`src/rtl/arf_rat.sv`:
```
// Architectural register file + register alias table.
// Maps each architectural register to the ROB entry of its youngest in-flight
// producer, answers the two dispatch-time source lookups, commits retired
// values and clears mappings whose producer has retired. x0 has no storage.
module arf_rat #(
  parameter int N_ARF    = 32,
  parameter int ARF_ID_W = 5,
  parameter int ROB_ID_W = 5,   // matches the global ROB id width (32-entry ROB)
  parameter int DATA_W   = 32
) (
  input  logic                clk,
  input  logic                rst_aL,
  input  logic                dispatch_valid,
  input  logic                dispatch_dst_valid,
  input  logic [ARF_ID_W-1:0] dispatch_dst_arf_id,
  input  logic [ROB_ID_W-1:0] dispatch_rob_id,
  input  logic [ARF_ID_W-1:0] src1_arf_id,
  input  logic [ARF_ID_W-1:0] src2_arf_id,
  output logic                src1_renamed,
  output logic                src2_renamed,
  output logic [ROB_ID_W-1:0] src1_rob_id,
  output logic [ROB_ID_W-1:0] src2_rob_id,
  output logic [DATA_W-1:0]   src1_reg_data,
  output logic [DATA_W-1:0]   src2_reg_data,
  input  logic                retire,
  input  logic [ROB_ID_W-1:0] retire_rob_id,
  input  logic [ARF_ID_W-1:0] retire_arf_id,
  input  logic [DATA_W-1:0]   retire_reg_data,
  input  logic                flush
);

  // Entries 1..N_ARF-1 only: x0 is a constant, never a flop.
  logic [N_ARF-1:1][DATA_W-1:0]   arf_data_q, arf_data_d;
  logic [N_ARF-1:1]               rat_valid_q, rat_valid_d;
  logic [N_ARF-1:1][ROB_ID_W-1:0] rat_rob_id_q, rat_rob_id_d;

  logic dispatch_wr;
  logic retire_wr;

  assign dispatch_wr = dispatch_valid & dispatch_dst_valid & ~flush &
                       (dispatch_dst_arf_id != '0);
  assign retire_wr   = retire & (retire_arf_id != '0);

  // Next state: retire commit/clear, then dispatch rename overrides, then flush wipes valids.
  always_comb begin
    arf_data_d   = arf_data_q;
    rat_valid_d  = rat_valid_q;
    rat_rob_id_d = rat_rob_id_q;
    if (retire_wr) begin
      arf_data_d[retire_arf_id] = retire_reg_data;
      // Only the mapping that still names the retiring entry is cleared;
      // a younger producer keeps its mapping.
      if (rat_valid_q[retire_arf_id] && (rat_rob_id_q[retire_arf_id] == retire_rob_id))
        rat_valid_d[retire_arf_id] = 1'b0;
    end
    if (dispatch_wr) begin
      rat_valid_d[dispatch_dst_arf_id]  = 1'b1;
      rat_rob_id_d[dispatch_dst_arf_id] = dispatch_rob_id;
    end
    if (flush)
      rat_valid_d = '0;
  end

  // State registers; async reset clears data, valids and rob ids.
  always_ff @(posedge clk or negedge rst_aL) begin
    if (!rst_aL) begin
      arf_data_q   <= '0;
      rat_valid_q  <= '0;
      rat_rob_id_q <= '0;
    end else begin
      arf_data_q   <= arf_data_d;
      rat_valid_q  <= rat_valid_d;
      rat_rob_id_q <= rat_rob_id_d;
    end
  end

  // Source lookups straight from current state; same-cycle updates are not bypassed.
  always_comb begin
    src1_renamed  = 1'b0;
    src1_rob_id   = '0;
    src1_reg_data = '0;
    src2_renamed  = 1'b0;
    src2_rob_id   = '0;
    src2_reg_data = '0;
    if (src1_arf_id != '0) begin
      src1_renamed  = rat_valid_q[src1_arf_id];
      src1_rob_id   = rat_rob_id_q[src1_arf_id];
      src1_reg_data = arf_data_q[src1_arf_id];
    end
    if (src2_arf_id != '0) begin
      src2_renamed  = rat_valid_q[src2_arf_id];
      src2_rob_id   = rat_rob_id_q[src2_arf_id];
      src2_reg_data = arf_data_q[src2_arf_id];
    end
  end

endmodule

```
`config.mk`:
```
export PLATFORM = asap7
export DESIGN_NAME = arf_rat
export DESIGN_NICKNAME = d
export VERILOG_FILES = /design/src/rtl/arf_rat.sv
export SDC_FILE = /design/constraint.sdc
export NUM_CORES = 2
export LEC_CHECK = 0
export BUFFER_PORTS_ARGS = -buffer_cell BUFx2_ASAP7_75t_R
export CAP_MARGIN = 20
export CORE_ASPECT_RATIO = 2
export CORE_MARGIN = 1.5
export CORE_UTILIZATION = 58
export CORNER = TC
export CTS_BUF_LIST = BUFx16f_ASAP7_75t_R
export CTS_CLUSTER_DIAMETER = 15
export DETAILED_ROUTE_END_ITERATION = 8
export GPL_TIMING_DRIVEN = 0
export HOLD_SLACK_MARGIN = 2.0
export PLACE_DENSITY = 0.92
export SLEW_MARGIN = 20
export SYNTH_ARGS = -nofsm -noshare
export SYNTH_HDL_FRONTEND = slang
export SYNTH_SLANG_ARGS = --single-unit
```
`constraint.sdc`:
```
# times in ps, capacitances in fF
create_clock -name clk -period 350 [get_ports clk]
set_clock_uncertainty 20 [all_clocks]
set_input_delay 17.5 -clock clk [delete_from_list [all_inputs] [get_ports clk]]
set_output_delay 17.5 -clock clk [all_outputs]
set_load 3 [all_outputs]
```
Yosys cells after proc, flatten, opt, wreduce, memory -nomap -nowiden
Index checks and enable logic that the tools add are counted.
{"block": "totals", "ram_bits": 0, "latchBits": 0, "mem_count": 0, "word_cells": 121, "input_bits": 68, "ff_bits": 1178, "rom_bits": 0}
{"block": "op_classes", "div": 0, "n_shift": 0, "mux": 36, "bitwise": 8, "addsub": 0, "reduce_logical": 7, "magnitude_cmp": 6, "mul": 0, "n_eq_ne": 1}
{"op": "$bwmux 992", "count": 1}
{"op": "$bmux 32 s5", "count": 2}
{"op": "$demux 32 s5", "count": 1}
{"op": "$mux 32", "count": 5}
{"op": "$bwmux 155", "count": 1}
{"op": "$mux 31", "count": 4}
{"op": "$bmux 5 s5", "count": 3}
{"op": "$and 31x31->31", "count": 1}
{"op": "$not 31->31", "count": 1}
{"op": "$or 31x31->31", "count": 1}
{"op": "$mux 5", "count": 6}
{"op": "$demux 5 s5", "count": 1}
{"op": "$lt 5x6->1 const B", "count": 4}
{"op": "$reduce_bool 5->1", "count": 4}
{"op": "$bmux 1 s5", "count": 3}
{"op": "$demux 1 s5", "count": 2}
{"op": "$ge 5x1->1 const B", "count": 2}
{"op": "$mux 1", "count": 7}
{"op": "$eq 5x5->1", "count": 1}
{"op": "$and 1x1->1", "count": 4}
{"op": "$logic_and 1x1->1", "count": 3}
{"op": "$not 1->1", "count": 1}

Longest topological paths before layout
{"block": "depth", "ltp_word": 11, "mapped_depth": 11, "mapped_depth_nobuf": 7}

Worst setup path after synthesis
No wires, ideal clock.
{"block": "synth_timing", "kind": "flip-flop to flip-flop", "from": "register rat_rob_id_q[38] (netlist bit)", "to": "register rat_valid_q[10] (netlist bit)", "t_arrival_ps": 300.0, "n_path_buf": 1, "path_stages_with_launch": 9, "slack_ps": 11.0, "period_less_slack_ps": 339.0, "cell_sequence": "DFFASRHQNx1 NOR2x1 AO21x1 AO32x1 OR5x1 OAI21x1 BUFx3 AO211x2 OA31x2"}
{"block": "synth_between", "elab_chain_len": 9}
{"item": "from (decl)", "line_no": "35", "source": "logic [N_ARF-1:1][ROB_ID_W-1:0] rat_rob_id_q, rat_rob_id_d;"}
{"item": "from (signal assigned)", "line_no": "73", "source": "rat_rob_id_q <= rat_rob_id_d;"}
{"item": "$bmux 5 s5 (*)", "line_no": "53", "source": "if (rat_valid_q[retire_arf_id] && (rat_rob_id_q[retire_arf_id] == retire_rob_id))"}
{"item": "$mux 5 (implied by the code) (*)", "line_no": "53"}
{"item": "$eq 5x5->1 (*)", "line_no": "53"}
{"item": "$logic_and 1x1->1 (*)", "line_no": "53"}
{"item": "$mux 31 (*)", "line_no": "53"}
{"item": "$mux 31 (*)", "line_no": "49", "source": "if (retire_wr) begin"}
{"item": "$or 31x31->31 (no source line)"}
{"item": "$mux 31 (*)", "line_no": "56", "source": "if (dispatch_wr) begin"}
{"item": "$mux 31 (*)", "line_no": "60", "source": "if (flush)"}
{"item": "named net rat_valid_d, one bit", "line_no": "34", "source": "logic [N_ARF-1:1] rat_valid_q, rat_valid_d;"}
{"item": "to (signal assigned)", "line_no": "72", "source": "rat_valid_q <= rat_valid_d;"}
{"item": "to (decl)", "line_no": "34"}
Mark *: on every way through the listed nets, which the timed path passes. The rest lies on a longest branch. The select of a mux whose other input is x is not followed.
A chain may end at the register's enable or synchronous reset.

Final worst setup path
{"block": "layout_timing", "from": "register rat_rob_id_q[23] (netlist bit)", "to": "output port src1_rob_id[3]"}
{"block": "layout_between", "elab_chain_len": 3}
{"item": "$bmux 5 s5", "line_no": "87", "source": "src1_rob_id = rat_rob_id_q[src1_arf_id];"}
{"item": "$mux 5 (implied by the code)", "line_no": "87"}
{"item": "$mux 5", "line_no": "85", "source": "if (src1_arf_id != '0) begin"}
{"item": "to (decl)", "line_no": "21", "source": "output logic [ROB_ID_W-1:0] src1_rob_id,"}
Every way passes these cells. The select of a mux whose other input is x is not followed.

==> results.md <==
* Gr usage total at between 20% and 30%
* Net Switching at just under 5000 uW
* Die height at roughly 66 um
* Clock network power share at 20.2%
* Status: finished with violations
* Pre-CTS setup slack at -100.8 ps
* Worst path slowest cell: DFFASRHQNx1
* Initial Utilization at between 50% and 60%
* Worst path bufs/invs at 2
* Post-route core utilization at 66.18%
* Layout cell share with drive strength beyond 1 at 29.76%
* Post-DRT Antenna Nets at 0
* Die area at between 2000 and 2500 sq um
* Net Sw Frac at a little under two fifths
* Via count at around 110k
* Placer Congestion at ~0.86
* Sequential share of power at 41.2%
* Die X at 34.40 um
* VDD IR max at roughly 6.6 mV
* Flops & latches, synth at ~1,200
* Crit-path leading delay family: compound AO/OA/AOI/OAI gates
* CP required at about 310 ps
* MaxCap Viol Count at 0
* Synth warn at 1
* Most frequent cells in the layout: AO21x1, DFFASRHQNx1, TIEHIx1
* Num CTS Buffers at 53
* Clock sink count at ~1,200
* Reg2reg setup slack at -65 ps
* Hold crit path type: in -> reg
* Pre-Repair DR Iteration Count at 9
* CTS tree: done
* Crit share post-route at 128.5%
* Failing checks: setup timing
* DR vias/cell at ~10
* Sequential share of the synthesized area at between 30% and 40%
* Nets at roughly 11,000
* Cells after synthesis at between 9,000 and 10,000
* Pin count of the biggest net entering global routing at 88
* Maximum buffer depth of the clock tree at 3
* Clock transition at path regs at roughly 25 ps
* Yosys cell types at 30
* Area growth from synthesis to layout at 13.73%
* Crit-path max FO at 2
* Final Hold Viols at 0
* Post-synthesis area per instance at 0.1266 sq um
* Worst-path cell chain: INVx2 -> OA211x2 -> OR3x1 -> OA211x2 -> OR3x1 -> OA21x2 -> BUFx6f
* Worst-Margin Slew at ~230 ps
* Pwr/cell area at 10,090 nW/um^2
* Int Pwr at 8201 uW
* Initial DRC Count at around 5,000
* Tmin final at between 400 and 500 ps
* CP Capture Type: output port
* Most common cell after layout, fill and taps aside: AO21x1
* Routed len/inst at 4.562 um
* First-pass GRT wire length at between 60 and 70 mm
* Final setup violation count at 245
* DP HPWL at 40.34 mm
* Crit start category: flop
* DRT M2 WL at around 8.5 mm
* Final Slew Violations at 0
* GR Overflow Total at 0
* Row count at 232
* RSZ-0062 raised after global routing: true
* M4 wire length at a little over 9 mm
* Inserted Diodes at 0
* Relative slew slack at between 20% and 30%
* Post-Syn Area at ~1100 sq um
* Top Ports at 144
* Port bufs at ~130
* Clock Tree Root: BUFx16f
* Worst skew pair latency at about 100 ps
* Number of global-route vias before repair at roughly 96,000
* WS Path Type: reg -> out
* Final setup margin at -99.74 ps
* Lkg Pwr at 0.9292 uW
* Comb pwr share at 38.6%
* Arrival time worst endpoint at ~410 ps
* H-Tree Depth at 2
* Core region area at about 2000 sq um
* Wire length on M3 at 22.24 mm
* # DRC at 0
* CP max stage delay at approximately 84 ps
* Fmax at 2224 MHz
* Total Wirelength at approximately 53 mm
==> repair_timing <==
action / 4_1_cts / 5_1_grt
setup buffers: 213 / 45
hold buffers: 224 / 0
setup endpoints to repair: 107 / 274
cloned: 9 / 4
endpoints found under the hold margin: 1548 / 0
pin swaps: 218 / 137
==> worst reg2reg max path: stages, from the launching register on <==
cell and delay, ps:
DFFASRHQNx1 84, BUFx3 30, BUFx3 20, NAND2x1 10, OA211x2 38, OR5x1 53, OR3x1 33, AO22x2 47
BUFx6f 38, OA31x2 30
==> path summary, 6_finish.rpt <==
kind / cells after the start / from / endpoint
max: 7 / rat_rob_id_q[23] / src1_rob_id[3]
min: 5 / retire_rob_id[3] / rat_valid_q[31]
max reg2reg: 9 / rat_rob_id_q[74] / rat_valid_q[16]
min reg2reg: 2 / arf_data_q[235] / arf_data_q[235]
max in group asynchronous: 10 / rst_aL / arf_data_q[143]
min in group asynchronous: 8 / rst_aL / arf_data_q[898]
==> metal layers <==
layer	up-vias	share of wire [%]	GRT usage [%]
M7	-	3.1	5.925
M6	334	1.1	0.3487
M5	838	20	30.40
M4	5912	18	10.55
M3	17807	42	48.87
M2	54025	16	38.22
M1	33401	-	-
==> power by group through the flow <==
stage	logic (uW)	registers (uW)	clock network [uW]
detailed placement	4340	5510	0
floorplan	3490	5310	0
finish	5070	5400	2650
CTS	4770	5370	2550
global placement	4230	5630	0
global route	5070	5420	2660
==> area by class of cell <==
class                           instances  area [sq um]
Tap cell                              581         16.94
Buffer                                939         71.56
Clock inverter                         45         4.884
Sequential cell                      1178         446.6
Clock buffer                           55         17.64
Inverter                              454         19.99
Tie cell                             1178         51.53
Multi-Input combinational cell       6459         606.9
Fill cell                            8695         664.6
Timing Repair Buffer                  642         64.66
==> flip-flops by register name, summed over array words and instances (netlist names) <==
| signal | flops |
|---|---|
| rat_rob_id_q | 155 |
| rat_valid_q | 31 |
| arf_data_q | 992 |
==> per-stage QoR <==
step | hold slack (ps) | power, uW | setup TNS, ps | instance area (sq um) | cells
2_1_floorplan | -23.66 | 8804 | 0 | 1195 | 10210
3_3_place_gp | 26.54 | 9857 | -2132700 | 1222 | 10924
3_5_place_dp | 8.717 | 9847 | -36440 | 1228 | 10939
4_1_cts | 2.093 | 12690 | -7529 | 1295 | 11485
5_1_grt | 15.28 | 13160 | -7488 | 1301 | 11531
6_report | 17.13 | 13130 | -9594 | 1301 | 11531
==> kinds of logic after synthesis <==
| logic type | count (synthesis) | share of synthesized area [%] |
|---|---|---|
| AO/OA/AOI/OAI | 3340 | 29.10 |
| flip-flops | 1178 | 39.05 |
| other | 1 | 0.003825 |
| buffers and inverters | 1395 | 7.940 |
| AND/OR/NAND/NOR | 3119 | 23.91 |
==> synth_stat cells <==
library cell / number / share of area (%)
AND2x2: 557 / 4.3
AND3x1: 435 / 3.3
AND4x1: 11 / 0.098
AO211x2: 31 / 0.63
AO21x1: 2146 / 16
AO221x1: 82 / 1.0
AO22x2: 2 / 0.025
AO32x1: 25 / 0.25
AO33x2: 6 / 0.076
AOI21x1: 42 / 0.43
BUFx12f: 3 / 0.069
BUFx2: 888 / 5.7
BUFx3: 28 / 0.21
BUFx4f: 9 / 0.092
BUFx6f: 13 / 0.17
DFFASRHQNx1: 1178 / 39
INVx1: 453 / 1.7
INVx3: 1 / 0.0064
NAND2x1: 773 / 5.9
NOR2x1: 993 / 7.6
NOR3x1: 2 / 0.028
OA211x2: 648 / 6.6
OA21x2: 250 / 2.2
OA31x2: 31 / 0.59
OAI21x1: 77 / 0.79
OR2x2: 24 / 0.18
OR3x1: 312 / 2.4
OR4x1: 2 / 0.018
OR5x1: 10 / 0.10
TIEHIx1: 1 / 0.0038
Power figures use the tool's default switching activity.
